$ cat config.mk
export PLATFORM = asap7
export DESIGN_NAME = mem_stage_ctrl
export DESIGN_NICKNAME = d
export VERILOG_FILES = /design/src/rtl/mem_stage_ctrl.sv
export SDC_FILE = /design/constraint.sdc
export NUM_CORES = 1
export LEC_CHECK = 0
export ABC_AREA = 1
export BUFFER_PORTS_ARGS = -buffer_cell BUFx2_ASAP7_75t_R
export CORE_AREA = 2.5 2.5 15.1 15.3
export CORNER = BC
export CTS_CLUSTER_SIZE = 12
export DETAILED_ROUTE_END_ITERATION = 10
export DIE_AREA = 0 0 17.6 17.8
export PLACE_DENSITY = 0.77
export SLEW_MARGIN = 20
export SYNTH_ARGS = -nofsm -noshare
export SYNTH_HDL_FRONTEND = slang
export SYNTH_SLANG_ARGS = --single-unit
$ cat constraint.sdc
# times in ps, capacitances in fF
create_clock -name clk -period 140 [get_ports clk]
set_input_delay 14 -clock clk [delete_from_list [all_inputs] [get_ports clk]]
set_output_delay 14 -clock clk [all_outputs]
set_load 2 [all_outputs]
$ cat src/rtl/mem_stage_ctrl.sv
// Memory-stage sequencer: runs a req/ack handshake to data memory for loads and
// stores, stalls the front of the pipeline, and bubbles the M->W register meanwhile.
module mem_stage_ctrl #(
  parameter int N       = 32,
  parameter int MAXWAIT = 16,
  parameter int CW      = 5
) (
  input  logic         clk,
  input  logic         rst,
  input  logic         memread_M,
  input  logic         memwrite_M,
  input  logic [N-1:0] addr_M,
  input  logic [N-1:0] wdata_M,
  output logic         mem_req,
  output logic         mem_we,
  output logic [N-1:0] mem_addr,
  output logic [N-1:0] mem_wdata,
  input  logic         mem_ack,
  input  logic [N-1:0] mem_rdata,
  output logic [N-1:0] readdata_M,
  output logic         stall,
  output logic         bubble_W,
  output logic         mem_err
);

  localparam logic [1:0] S_IDLE   = 2'd0;
  localparam logic [1:0] S_ACCESS = 2'd1;
  localparam logic [1:0] S_DONE   = 2'd2;

  localparam logic [CW-1:0] LAST_WAIT = CW'(MAXWAIT - 1);

  logic [1:0]    r_state;
  logic [CW-1:0] r_cnt;
  logic          r_mem_req;
  logic          r_mem_we;
  logic [N-1:0]  r_mem_addr;
  logic [N-1:0]  r_mem_wdata;
  logic [N-1:0]  r_readdata;
  logic          r_mem_err;
  logic          w_access;
  logic          w_stall;

  assign w_access = memread_M | memwrite_M;

  // NOTE: all state updates use non-blocking assignments so every register
  // samples pre-edge values; blocking here would create order-dependent races.
  always_ff @(posedge clk or negedge rst) begin
    if (!rst) begin
      r_state     <= S_IDLE;
      r_cnt       <= '0;
      r_mem_req   <= 1'b0;
      r_mem_we    <= 1'b0;
      r_mem_addr  <= '0;
      r_mem_wdata <= '0;
      r_readdata  <= '0;
      r_mem_err   <= 1'b0;
    end else begin
      case (r_state)
        S_IDLE: begin
          if (w_access) begin
            r_mem_addr  <= addr_M;
            r_mem_wdata <= wdata_M;
            r_mem_we    <= memwrite_M;
            r_mem_req   <= 1'b1;
            r_cnt       <= '0;
            r_state     <= S_ACCESS;
          end
        end
        S_ACCESS: begin
          // An ack on the last allowed cycle completes normally, never a timeout.
          if (mem_ack) begin
            r_readdata <= r_mem_we ? '0 : mem_rdata;
            r_mem_req  <= 1'b0;
            r_state    <= S_DONE;
          end else if (r_cnt == LAST_WAIT) begin
            r_readdata <= '0;
            r_mem_err  <= 1'b1;
            r_mem_req  <= 1'b0;
            r_state    <= S_DONE;
          end else begin
            r_cnt <= r_cnt + 1'b1;
          end
        end
        S_DONE: begin
          // Same instruction is still in M this cycle, so access_M is ignored.
          r_state <= S_IDLE;
        end
        default: r_state <= S_IDLE;
      endcase
    end
  end

  assign w_stall = (r_state == S_ACCESS) || ((r_state == S_IDLE) && w_access);

  assign mem_req    = r_mem_req;
  assign mem_we     = r_mem_we;
  assign mem_addr   = r_mem_addr;
  assign mem_wdata  = r_mem_wdata;
  assign readdata_M = r_readdata;
  assign mem_err    = r_mem_err;
  assign stall      = w_stall;
  assign bubble_W   = w_stall;

endmodule

* After elaboration in Yosys (flattened, before gate mapping)
Cells that the tools add are included.
Operators by class: mux-type cells 15, bitwise gates (word level) 2, add/subtract/negate cells 1, reductions and logical operators 11, equal/unequal tests 6
Operators by type and width (number):
- $mux 32 | 3
- $mux 5 | 3
- $pmux 5 s2 | 1
- $mux 2 | 3
- $ne 2x2->1 const B | 3
- $reduce_and 2->1 | 3
- $reduce_and 3->1 | 2
- $add 5x1->5 const B | 1
- $eq 5x4->1 const B | 1
- $pmux 2 s2 | 1
- $reduce_and 4->1 | 1
- $reduce_bool 2->1 | 2
- $mux 1 | 3
- $ne 3x3->1 const B | 1
- $eq 2x1->1 const B | 1
- $logic_not 2->1 | 1
- $pmux 1 s2 | 1
- $logic_and 1x1->1 | 1
- $logic_or 1x1->1 | 1
- $not 1->1 | 1
- $or 1x1->1 | 1
Storage, ports and cells: logic and storage cells 43, output and inout bits 101, register bits 106, input port bits 101

* Depth between registers and ports, before layout
Gate-level depths: netlist of run 1.
depth after elaboration 4, mapped depth 7, depth with buffers taken out 7

* Worst setup path after synthesis of run 1
Ideal clock, no wire load.
kind reg2reg, start point register r_cnt[0], end point register r_readdata[10], in the netlist readdata_M[10], path slack -18.8 ps, cell stages (with the launch flop) 7, data arrival time 143.5 ps, cell sequence DFFASRHQNx1 -> NOR2x2 -> NAND2x2 -> OAI21x1 -> AND2x6 -> BUFx4f -> OAI21x1
On the way: longest elaborated chain between the ends 3
Ends and longest elaborated chain:
- from (decl) | line 33 | logic [CW-1:0] r_cnt;
- from (signal assigned) | line 81 | r_cnt <= r_cnt + 1'b1;
- $eq 5x4->1 | line 75 | end else if (r_cnt == LAST_WAIT) begin
- $reduce_bool 2->1 (no line)
- $reduce_and 2->1 (no line)
- to (signal assigned) | line 72 | r_readdata <= r_mem_we ? '0 : mem_rdata;
- to (decl) | line 38 | logic [N-1:0] r_readdata;
No other way between the ends. A chain may end at the register's enable or synchronous reset.

* Worst setup path after layout of run 1
start point register r_state[0], end point register r_mem_addr[7], in the netlist mem_addr[7]
On the way: longest elaborated chain between the ends 2
Ends and longest elaborated chain:
- from (decl) | line 32 | logic [1:0] r_state;
- from (signal assigned) | line 49 | r_state <= S_IDLE;
- from (signal assigned) | line 66 | r_state <= S_ACCESS;
- from (signal assigned) | line 74 | r_state <= S_DONE;
- $logic_not 2->1 | line 58 | case (r_state)
- $reduce_and 2->1 (no line)
- to (signal assigned) | line 61 | r_mem_addr <= addr_M;
- to (decl) | line 36 | logic [N-1:0] r_mem_addr;
No other way between the ends.

==> results by group, run 1 <==
Status
  • Status: finished with violations
  • Failing checks: negative setup slack

Synthesis
  • Unique masters post-synth: 23
  • Synth top area share: between 50% and 60%
  • Post-Synthesis Cells: about 510
  • Post-Synthesis Cell Area: approximately 72 um2
  • Sequential area share after synthesis: approximately 56%
  • Seq cells post-synth: approximately 110
  • Mapped Avg Cell Area: 0.140 um2
  • Top post-synthesis cells by area: DFFASRHQNx1 56%, NOR2x1 10%, INVx1 8.5%
  • Ys Warns: 1
  • Post-synth top area cell: DFFASRHQNx1

Min path
  • Hold_sp: memwrite_M
  • WHS Path Cells: 4
  • HP Class: primary input to flip-flop
  • Worst Hold Path EP: mem_we$_DFFE_PN0P_

Detailed routing
  • Drt pass-1 iters: 4
  • Routed len/inst: about 2.3 um
  • Final wirelength: ~3.0 mm
  • DRC viols: 0
  • Total number of vias: 7,868
  • DRT iter0 DRCs: around 200
  • Vias per std cell: 6.03
  • DRT antenna net count: 0

Finish
  • Fillers: approximately 470
  • Area delta synth->final: 82.1%
  • Layout Cell Area excl Fill: 130 um2
  • Share of cells above drive strength 1: 55.3%
  • Ant diodes: 0
  • Leading cell type in the layout, fill and taps excluded: BUFx2
  • Most frequent cells in the layout: 399 x BUFx2, 186 x BUFx3, 135 x INVx1
  • Fin nets: 1,308

Global route
  • Pin count of the biggest net entering global routing: 39
  • GRT Residual Overflow: 0
  • Vias in the first global route: just under 7,000
  • First-pass GRT wire length: 3.79 mm
  • GRT Total Usage: roughly a tenth

Clock network
  • Skew-Pair Late Insertion Delay: about 49 ps
  • CTS tree: done
  • CTS root buf: BUFx4
  • Total CTS buffers: 9
  • Clk slew on worst S/H paths: about 22 ps
  • Clock Path Buffers: 2
  • CTS sink count: between 100 and 150
  • H-tree Lvls: 3

Worst setup path
  • Reg2Reg Setup Slack: -40 ps
  • Worst r2r src: r_state[0]$_DFFE_PN0P_
  • Worst setup EP type: flip-flop
  • Critical path type: flip-flop to flip-flop
  • Critical Path RT: 176 ps
  • Crit. Startpoint: r_state[0]$_DFFE_PN0P_
  • R2R Path End: mem_addr[7]$_DFFE_PN0P_
  • Type of origin of the critical path: flip-flop
  • Reg2reg path depth: 6
  • Worst endpoint data arrival time: 217 ps
  • Crit Path Max Fanout: 32

Power
  • Power Dens Cells: 59,900 mW/mm2
  • Tot Pwr: 7.82 mW
  • P_leak: 66.5 nW
  • Peak VDD IR: roughly 17,000 uV

STA
  • Final setup viols: ~120
  • Max-slew violations: 0
  • Period utilization: 129%
  • Clk_skew: roughly 3.2 ps
  • Setup TNS: -3055 ps
  • Final Hold Vio Count: 0
  • Least-Margin Pin Slew: about 57 ps
  • Smallest hold slack: roughly 3 ps
  • Minimum clock period: approximately 180 ps
  • Rel. slew slack: slightly above 80%
  • Final worst slack: -40.4 ps
  • Unrepaired setup endpoints after global routing: true
  • Fmax: around 5.5 GHz

Die
  • CORE AREA: around 160 um2
  • Die Y: roughly 18 um
  • Row count: 46
  • IO Count: around 200
  • Initial Util: between 40% and 50%
  • DIE WIDTH: 17.6 um
  • Die ar.: approximately 310 um2

Placement
  • Final GP Congestion: ~0.57
  • DP Area: just under 100 um2
  • Port Buffers: between 200 and 250
  • DP HPWL: approximately 1.6 mm

Run
  • # Max-Cap Violations: 0
[synthesized netlist by cell type]
| master | number |
|---|---|
| NAND2x2 | 1 |
| NAND3x1 | 2 |
| OR4x1 | 32 |
| AND2x6 | 1 |
| AOI21x1 | 6 |
| BUFx6f | 1 |
| AND2x2 | 1 |
| NOR2x1 | 83 |
| TIEHIx1 | 1 |
| INVx3 | 1 |
| OAI21x1 | 35 |
| OA21x2 | 1 |
| BUFx3 | 5 |
| INVx4 | 1 |
| DFFASRHQNx1 | 106 |
| AO21x1 | 66 |
| BUFx4f | 2 |
| BUFx2 | 19 |
| INVx1 | 139 |
| NAND2x1 | 5 |
| BUFx5 | 1 |
| NOR2x2 | 2 |
| NOR3x1 | 1 |
[cell type report]
type / instances / area (um2) / share of cell area [%]
Timing Repair Buffer: 607 / 49.7 / 38.1
Sequential cell: 106 / 40.2 / 30.8
Multi-Input combinational cell: 236 / 25.0 / 19.2
Inverter: 141 / 6.33 / 4.85
Tie cell: 106 / 4.64 / 3.56
Tap cell: 92 / 2.68 / 2.06
Clock buffer: 13 / 1.63 / 1.25
Clock inverter: 3 / 0.233 / 0.179
[what timing repair did]
| item | CTS | global route |
|---|---|---|
| setup buffers | 50 | 62 |
| gates cloned | 1 | 0 |
| setup endpoints to repair | 149 | 196 |
| pin swaps | 8 | 3 |
| hold buffers | 197 | 65 |
| resized for setup | 41 | 57 |
| hold endpoints to repair | 111 | 72 |
[critical path: stages, from the launching register on]
cell         delay (ps)
DFFASRHQNx1          50
NAND2x1              16
NOR2x2               13
BUFx3                22
BUFx10               27
NOR2x1               14
AO21x1               14
[per-layer routing]
metal / wire (um) / part of all wire, % / vias to the layer above / track usage [%]
M7: 0 / 0 / - / 0
M6: 1 / 0.034 / 0 / 0
M5: 160 / 5.4 / 6 / 3.60
M4: 486 / 16 / 139 / 5.42
M3: 1490 / 50 / 821 / 19.7
M2: 836 / 28 / 4075 / 18.1
M1: - / - / 2827 / -
[cells by family (layout without fill, tap and decap cells)]
family	after synthesis	after routing	share of synthesized area, %
DFF	106	106	56.1
other	1	106	0.0611
and+or+nand+nor	128	128	17.0
AOI/OAI and AO/OA	108	108	14.9
buffers and inverters	169	764	12.0
[per-stage QoR]
| step | instances | util [%] | setup WS [ps] |
|---|---|---|---|
| after floorplan | 617 | - | -14.4 |
| after global placement | 914 | 62.2 | -21.1 |
| after detailed placement | 914 | 62.2 | -24.0 |
| after CTS | 1178 | 76.8 | -34.9 |
| after global routing | 1304 | 83.8 | -41.2 |
| final | 1304 | 83.8 | -40.4 |
[flip-flops by register name, summed over array words and instances, names as in the netlist]
name        flops
mem_addr       32
mem_we          1
readdata_M     32
mem_err         1
mem_req         1
mem_wdata      32
r_cnt           5
r_state         2
[worst max-delay path by stage]
stage	endpoint	cells past startpoint	slack (ps)
2_1_floorplan	readdata_M[10]$_DFFE_PN0P_	6	-14
3_3_place_gp	r_cnt[2]$_DFFE_PN0P_	6	-21
3_5_place_dp	r_cnt[0]$_DFFE_PN0P_	6	-24
4_1_cts	bubble_W	5	-35
5_1_grt	mem_addr[10]$_DFFE_PN0P_	6	-41
6_report	mem_addr[7]$_DFFE_PN0P_	6	-40
[report_power, final]
part	total (mW)	leakage (nW)	internal, mW	switching [mW]
sequential	2.24	12.0	1.86	0.380
clock	0.689	1.50	0.304	0.385
combinational	4.88	52.9	2.54	2.34
Note: power is estimated with default switching activity, not from simulation.
==> inputs of run 2 (changes only) <==
--- a/config.mk
+++ b/config.mk
@@ -7,12 +7,13 @@
 export LEC_CHECK = 0
 export ABC_AREA = 1
 export BUFFER_PORTS_ARGS = -buffer_cell BUFx2_ASAP7_75t_R
-export CORE_AREA = 2.5 2.5 15.1 15.3
+export CORE_AREA = 2.5 2.5 15 15.2
 export CORNER = BC
+export CTS_BUF_LIST = BUFx4_ASAP7_75t_R
 export CTS_CLUSTER_SIZE = 12
 export DETAILED_ROUTE_END_ITERATION = 10
-export DIE_AREA = 0 0 17.6 17.8
-export PLACE_DENSITY = 0.77
+export DIE_AREA = 0 0 17.5 17.7
+export PLACE_DENSITY = 0.78
 export SLEW_MARGIN = 20
 export SYNTH_ARGS = -nofsm -noshare
 export SYNTH_HDL_FRONTEND = slang
==> run 2 against run 1 <==
  * The flow still finishes with violations (negative setup slack)
  * Worst setup slack got worse by 6.1 ps
  * Power increased by 9.4%
  * Worst hold slack got worse by 2.7 ps
  * Count of clock-buffer cells in the layout decreased by 4
  * Critical endpoint is now r_cnt[3]$_DFFE_PN0P_
  * Largest cell class unchanged
==> results by group, run 2 (synthesis gave the netlist of run 1 again) <==
Placement
  • Final GP Congestion: 0.574
  • Port Buffers: 201
  • DP HPWL: 1.60 mm

STA
  • Rel. slew slack: 80.8%
  • Smallest hold slack: around 0.34 ps
  • Final setup viols: around 140
  • Final worst slack: -46.5 ps
  • Clk_skew: 4.17 ps
  • Fmax: roughly 5.4 GHz
  • Unrepaired setup endpoints after global routing: true
  • Period utilization: 133%
  • Minimum clock period: 187 ps
  • Max-slew violations: 0
  • Final Hold Vio Count: 0
  • Least-Margin Pin Slew: 61.6 ps

Power
  • Clock network power share: about 6.8%
  • Share of power burned in registers: approximately a quarter
  • P_sw: approximately 3.5 mW
  • Pint: around 5.1 mW
  • Comb pwr share: roughly two thirds
  • Switching fraction of total power: 40.7%
  • Peak VDD IR: 18,200 uV
  • P_leak: around 72 nW
  • Power Dens Cells: roughly 63,000 mW/mm2

Die
  • Die ar.: between 300 and 400 um2
  • Initial Util: approximately 46%
  • Row count: 46
  • IO Count: about 200
  • DIE WIDTH: approximately 18 um
  • CORE AREA: ~150 um2
  • Die Y: ~18 um

Clock network
  • CTS root buf: BUFx4
  • Skew-Pair Late Insertion Delay: 51 ps
  • CTS sink count: ~110
  • CTS tree: done
  • Clk slew on worst S/H paths: around 23 ps
  • H-tree Lvls: 3
  • Total CTS buffers: 9
  • Clock Path Buffers: 2

Detailed routing
  • Wire length on M4: between 500 and 600 um
  • Vias per std cell: around 6.4
  • DRT iter0 DRCs: 203
  • DRC viols: 0
  • Wl on M2: around 1000 um
  • Routed len/inst: 2.61 um
  • DRT antenna net count: 0
  • Total number of vias: between 8,000 and 9,000
  • Final wirelength: between 3 and 4 mm
  • Drt pass-1 iters: 4
  • M3 wire len: 1.71 mm

Worst setup path
  • Slowest stage delay, CP: about 48 ps
  • Type of origin of the critical path: flip-flop
  • Top delay family on crit path: buffers and inverters
  • Worst endpoint data arrival time: 223 ps
  • CP Buf/Inv Count: 5
  • Critical Path RT: between 150 and 200 ps
  • Critical path type: flip-flop to flip-flop
  • Worst setup EP type: flip-flop
  • Crit-path cells: BUFx3, NAND2x2, BUFx10, BUFx6f, BUFx12f, OAI21x1, BUFx6f, NOR2x1, NOR2x1
  • Crit path max-delay cell type: DFFASRHQNx1
  • Crit Path Max Fanout: 8

Status
  • Status: finished with violations
  • Failing checks: negative setup slack

Finish
  • Fillers: between 300 and 400
  • Util after Layout: approximately nine tenths
  • Ant diodes: 0
  • Area delta synth->final: 90.8%
  • Most frequent cells in the layout: 389 x BUFx2, 194 x BUFx3, 136 x INVx1
  • Leading cell type in the layout, fill and taps excluded: BUFx2
  • Multi-input gate area: roughly 27 um2
  • Fin nets: around 1,300
  • Share of cells above drive strength 1: ~58%
  • Reg area: 40.2 um2

Global route
  • GRT Residual Overflow: 0
  • Pin count of the biggest net entering global routing: 33
  • GRT Total Usage: 9.83%
  • Vias in the first global route: between 6,000 and 7,000
  • First-pass GRT wire length: a little under 4 mm

Run
  • # Max-Cap Violations: 0

Min path
  • HP Class: primary input to flip-flop
-- run 2: through the flow --
step	cell area (um2)	total power [mW]	worst slack, ps	cells	setup TNS, ps
6_report	137	8.55	-46.5	1328	-3482
5_1_grt	137	8.72	-51.1	1328	-4108
4_1_cts	120	6.95	-42.5	1194	-2398
3_5_place_dp	98.0	5.75	-22.1	925	-1317
3_3_place_gp	98.0	5.69	-20.2	925	-1157
2_1_floorplan	78.9	4.67	-14.4	617	-731
-- run 2: layout make-up --
| type | count | area share [%] |
|---|---|---|
| clock buffer | 9 | 0.673 |
| clock inverter | 6 | 0.310 |
| inverter | 141 | 4.64 |
| multi-input combinational | 241 | 19.8 |
| sequential | 106 | 29.4 |
| tap | 92 | 1.96 |
| tie | 106 | 3.40 |
| timing repair buffer | 627 | 39.8 |
-- run 2: path summary, 6_finish.rpt --
kind,start,to,slack (ps),cells after the start
worst max-delay path,r_state[1]$_DFFE_PN0P_,r_cnt[3]$_DFFE_PN0P_,-47,9
max in group asynchronous,rst,mem_wdata[9]$_DFFE_PN0P_,106,4
worst min-delay path,wdata_M[24],mem_wdata[24]$_DFFE_PN0P_,0.3,4
worst min register to register,readdata_M[7]$_DFFE_PN0P_,readdata_M[7]$_DFFE_PN0P_,38,1
worst max register to register,r_state[1]$_DFFE_PN0P_,r_cnt[3]$_DFFE_PN0P_,-47,9
min in group asynchronous,rst,mem_wdata[8]$_DFFE_PN0P_,4,4
-- run 2: timing repair --
item                       in CTS  in global routing
cloned                          5                  9
hold endpoints to repair      116                 61
setup endpoints to repair     157                200
gates resized for setup        30                135
pin swaps                       5                 10
setup buffers                  49                 66
hold buffers                  200                 61
-- run 2: per-layer routing --
layer / GRT usage [%] / part of all wire [%] / vias up
M4: 4.64 / 17 / 165
M5: 3.81 / 5.5 / 0
M1: - / - / 2880
M3: 20.2 / 49 / 1031
M7: 0 / 0 / -
M2: 19.3 / 28 / 4434
M6: 0 / 0 / 0
-- run 2: worst register-to-register path: stages (launching register included) --
cell,delay (ps)
DFFASRHQNx1,48
BUFx3,18
NAND2x2,9
BUFx10,18
BUFx6f,14
BUFx12f,14
OAI21x1,12
BUFx6f,19
NOR2x1,12
NOR2x1,10
-- run 2: power by group through the flow --
stage	Clock [mW]	Combinational [mW]	Sequential [mW]
final	0.582	5.70	2.27
after global routing	0.600	5.84	2.28
after CTS	0.563	4.15	2.24
after detailed placement	0	3.37	2.37
after global placement	0	3.33	2.36
after floorplan	0	2.34	2.33
==> inputs of run 3 (changes only) <==
--- a/config.mk
+++ b/config.mk
@@ -7,13 +7,12 @@
 export LEC_CHECK = 0
 export ABC_AREA = 1
 export BUFFER_PORTS_ARGS = -buffer_cell BUFx2_ASAP7_75t_R
-export CORE_AREA = 2.5 2.5 15 15.2
+export CORE_AREA = 2.5 2.5 14.5 14.7
 export CORNER = BC
-export CTS_BUF_LIST = BUFx4_ASAP7_75t_R
 export CTS_CLUSTER_SIZE = 12
 export DETAILED_ROUTE_END_ITERATION = 10
-export DIE_AREA = 0 0 17.5 17.7
-export PLACE_DENSITY = 0.78
+export DIE_AREA = 0 0 17 17.2
+export PLACE_DENSITY = 0.81
 export SLEW_MARGIN = 20
 export SYNTH_ARGS = -nofsm -noshare
 export SYNTH_HDL_FRONTEND = slang
==> constraint.sdc (replaced) <==
# times in ps, capacitances in fF
create_clock -name clk -period 210 [get_ports clk]
set_input_delay 21 -clock clk [delete_from_list [all_inputs] [get_ports clk]]
set_output_delay 21 -clock clk [all_outputs]
set_load 2 [all_outputs]
==> run 3 against run 2 <==
  * Critical path depth is 4 lower
  * The flow now finishes without violations
  * Die area decreased by 5.6%
  * First-iteration DRC count down 26%
  * Largest power group unchanged
  * Worst hold slack improved by 2.4 ps
  * Sequential share of layout area rose by 8.4 points
==> results by group, run 3 (synthesis gave the netlist of run 1 again) <==
STA
  • Fmax: approximately 5 GHz
  • Final setup viols: 0
  • Minimum clock period: 200 ps
  • Least-Margin Pin Slew: ~100 ps
  • Period utilization: about 95%
  • Clk_skew: ~2.8 ps
  • Setup TNS: 0 ps
  • Final worst slack: a little over 10 ps
  • Final Hold Vio Count: 0
  • Rel. slew slack: about two thirds
  • Smallest hold slack: roughly 2.8 ps
  • Max-slew violations: 0
  • Unrepaired setup endpoints after global routing: false

Detailed routing
  • DRC viols: 0
  • DRT antenna net count: 0
  • Vias per std cell: about 5.8
  • DRT iter0 DRCs: 150
  • Total number of vias: between 6,000 and 7,000
  • Final wirelength: between 2 and 2.5 mm
  • Drt pass-1 iters: 3
  • Routed len/inst: roughly 1.9 um

Placement
  • DP Area: about 92 um2
  • Final GP Congestion: around 0.55
  • Placed Instances: ~890
  • Worst slack at placement: roughly 39 ps
  • Port Buffers: between 200 and 250
  • DP HPWL: around 1.5 mm

Finish
  • Leading cell type in the layout, fill and taps excluded: BUFx2
  • Share of cells above drive strength 1: between 40% and 50%
  • Most frequent cells in the layout: 369 x BUFx2, 139 x INVx1, 106 x DFFASRHQNx1, 106 x TIEHIx1, 83 x NOR2x1
  • Layout Cell Area excl Fill: 106 um2
  • Cell Count, Final, Fillers Out: 1,070
  • Ant diodes: 0
  • Area delta synth->final: 48.2%
  • Fillers: roughly 620
  • Fin nets: approximately 1,100

Worst setup path
  • Slowest stage delay, CP: approximately 48 ps
  • R2R Path End: readdata_M[6]$_DFFE_PN0P_
  • Critical Path RT: roughly 190 ps
  • CP Buf/Inv Count: 2
  • Critical path type: flip-flop to output pin
  • Type of origin of the critical path: flip-flop
  • Worst r2r src: r_cnt[0]$_DFFE_PN0P_
  • CP most frequent cell: NAND2x1
  • Levels on crit path: 5
  • Crit Path Max Fanout: 8
  • Worst endpoint data arrival time: 179 ps
  • Reg2Reg Setup Slack: between 30 and 40 ps
  • Crit-path cells: NAND2x1, NOR2x2, INVx4, NAND2x1, BUFx2
  • Crit path max-delay cell type: DFFASRHQNx1
  • Top delay family on crit path: flip-flops
  • Worst setup EP type: output pin
  • Reg2reg path depth: 5

Status
  • Status: complete, no violations

Die
  • IO Count: 202
  • Row count: 44
  • Die ar.: about 290 um2
  • Initial Util: between 50% and 60%
  • DIE WIDTH: around 17 um
  • Die Y: about 17 um
  • CORE AREA: about 140 um2

Min path
  • HP Class: primary input to flip-flop
  • WHS Path Cells: 5
  • Hold_sp: mem_rdata[20]
  • Worst Hold Path EP: readdata_M[20]$_DFFE_PN0P_

Power
  • Peak VDD IR: 9890 uV
  • P_leak: ~46 nW
  • Power Dens Cells: roughly 37,000 mW/mm2

Global route
  • GRT Residual Overflow: 0
  • M3 Usage GRT: 18.0%
  • First-pass GRT wire length: about 3.2 mm
  • GRT busiest layer: M3
  • M4 GRT Util: 3.92%
  • GRT Total Usage: around 8.5%
  • Pin count of the biggest net entering global routing: between 50 and 60
  • Vias in the first global route: ~6,100
  • Global routing M2 resource utilization: ~15%

Clock network
  • CTS root buf: BUFx4
  • CTS tree: done
  • Skew-Pair Late Insertion Delay: 48 ps
  • Total CTS buffers: 9
  • Clock Path Buffers: 2
  • CTS sink count: 106
  • Clk slew on worst S/H paths: a little over 20 ps
  • H-tree Lvls: 3
  • Post-CTS Setup Bufs: 0

Run
  • # Max-Cap Violations: 0
==> run 3: what timing repair did <==
item,4_1_cts,5_1_grt
pin swaps,0,1
hold buffers,166,0
endpoints found under the hold margin,124,0
gates resized for setup,1,3
setup endpoints to repair,2,2
==> run 3: how the worst max path moves through the flow <==
stage | start | to
2_1_floorplan | r_cnt[0]$_DFFE_PN0P_ | readdata_M[10]$_DFFE_PN0P_
3_3_place_gp | r_state[0]$_DFFE_PN0P_ | r_cnt[1]$_DFFE_PN0P_
3_5_place_dp | r_state[0]$_DFFE_PN0P_ | r_cnt[3]$_DFFE_PN0P_
4_1_cts | r_state[1]$_DFFE_PN0P_ | stall
5_1_grt | r_state[1]$_DFFE_PN0P_ | bubble_W
6_report | r_state[1]$_DFFE_PN0P_ | stall
==> run 3: cell type report <==
type                            instances  area (um2)  share of cell area (%)
Tie cell                              106        4.64                    4.37
Sequential cell                       106        40.2                    37.9
Clock inverter                          1      0.0729                  0.0687
Timing Repair Buffer                  378        27.9                    26.3
Tap cell                               88        2.57                    2.42
Multi-Input combinational cell        236        22.8                    21.5
Clock buffer                           14        1.71                    1.61
Inverter                              141        6.25                    5.89
==> run 3: where the power goes <==
group          total (mW)  switching (mW)  internal [mW]
Sequential           1.53           0.286           1.24
Combinational        2.01            1.12          0.888
Clock               0.436           0.233          0.203
Total                3.97            1.64           2.33
==> run 3: routing by layer <==
layer	up-vias	routed length [um]	share of wire [%]
M7	-	0	0
M6	0	0	0
M5	2	178	8.6
M4	152	265	13
M3	498	1030	50
M2	3233	587	28
M1	2369	-	-
==> run 3: per-stage QoR <==
step / utilization (%) / total power [mW]
4_1_cts: 74.8 / 3.97
3_3_place_gp: 65.0 / 3.44
3_5_place_dp: 65.0 / 3.47
5_1_grt: 74.8 / 4.12
2_1_floorplan: - / 2.91
6_report: 74.8 / 3.97
==> run 3: worst register-to-register path, stage by stage (launching register included) <==
cell,delay [ps]
DFFASRHQNx1,50
NOR2x2,20
NAND2x2,18
OAI21x1,13
AND2x6,35
OAI21x1,26
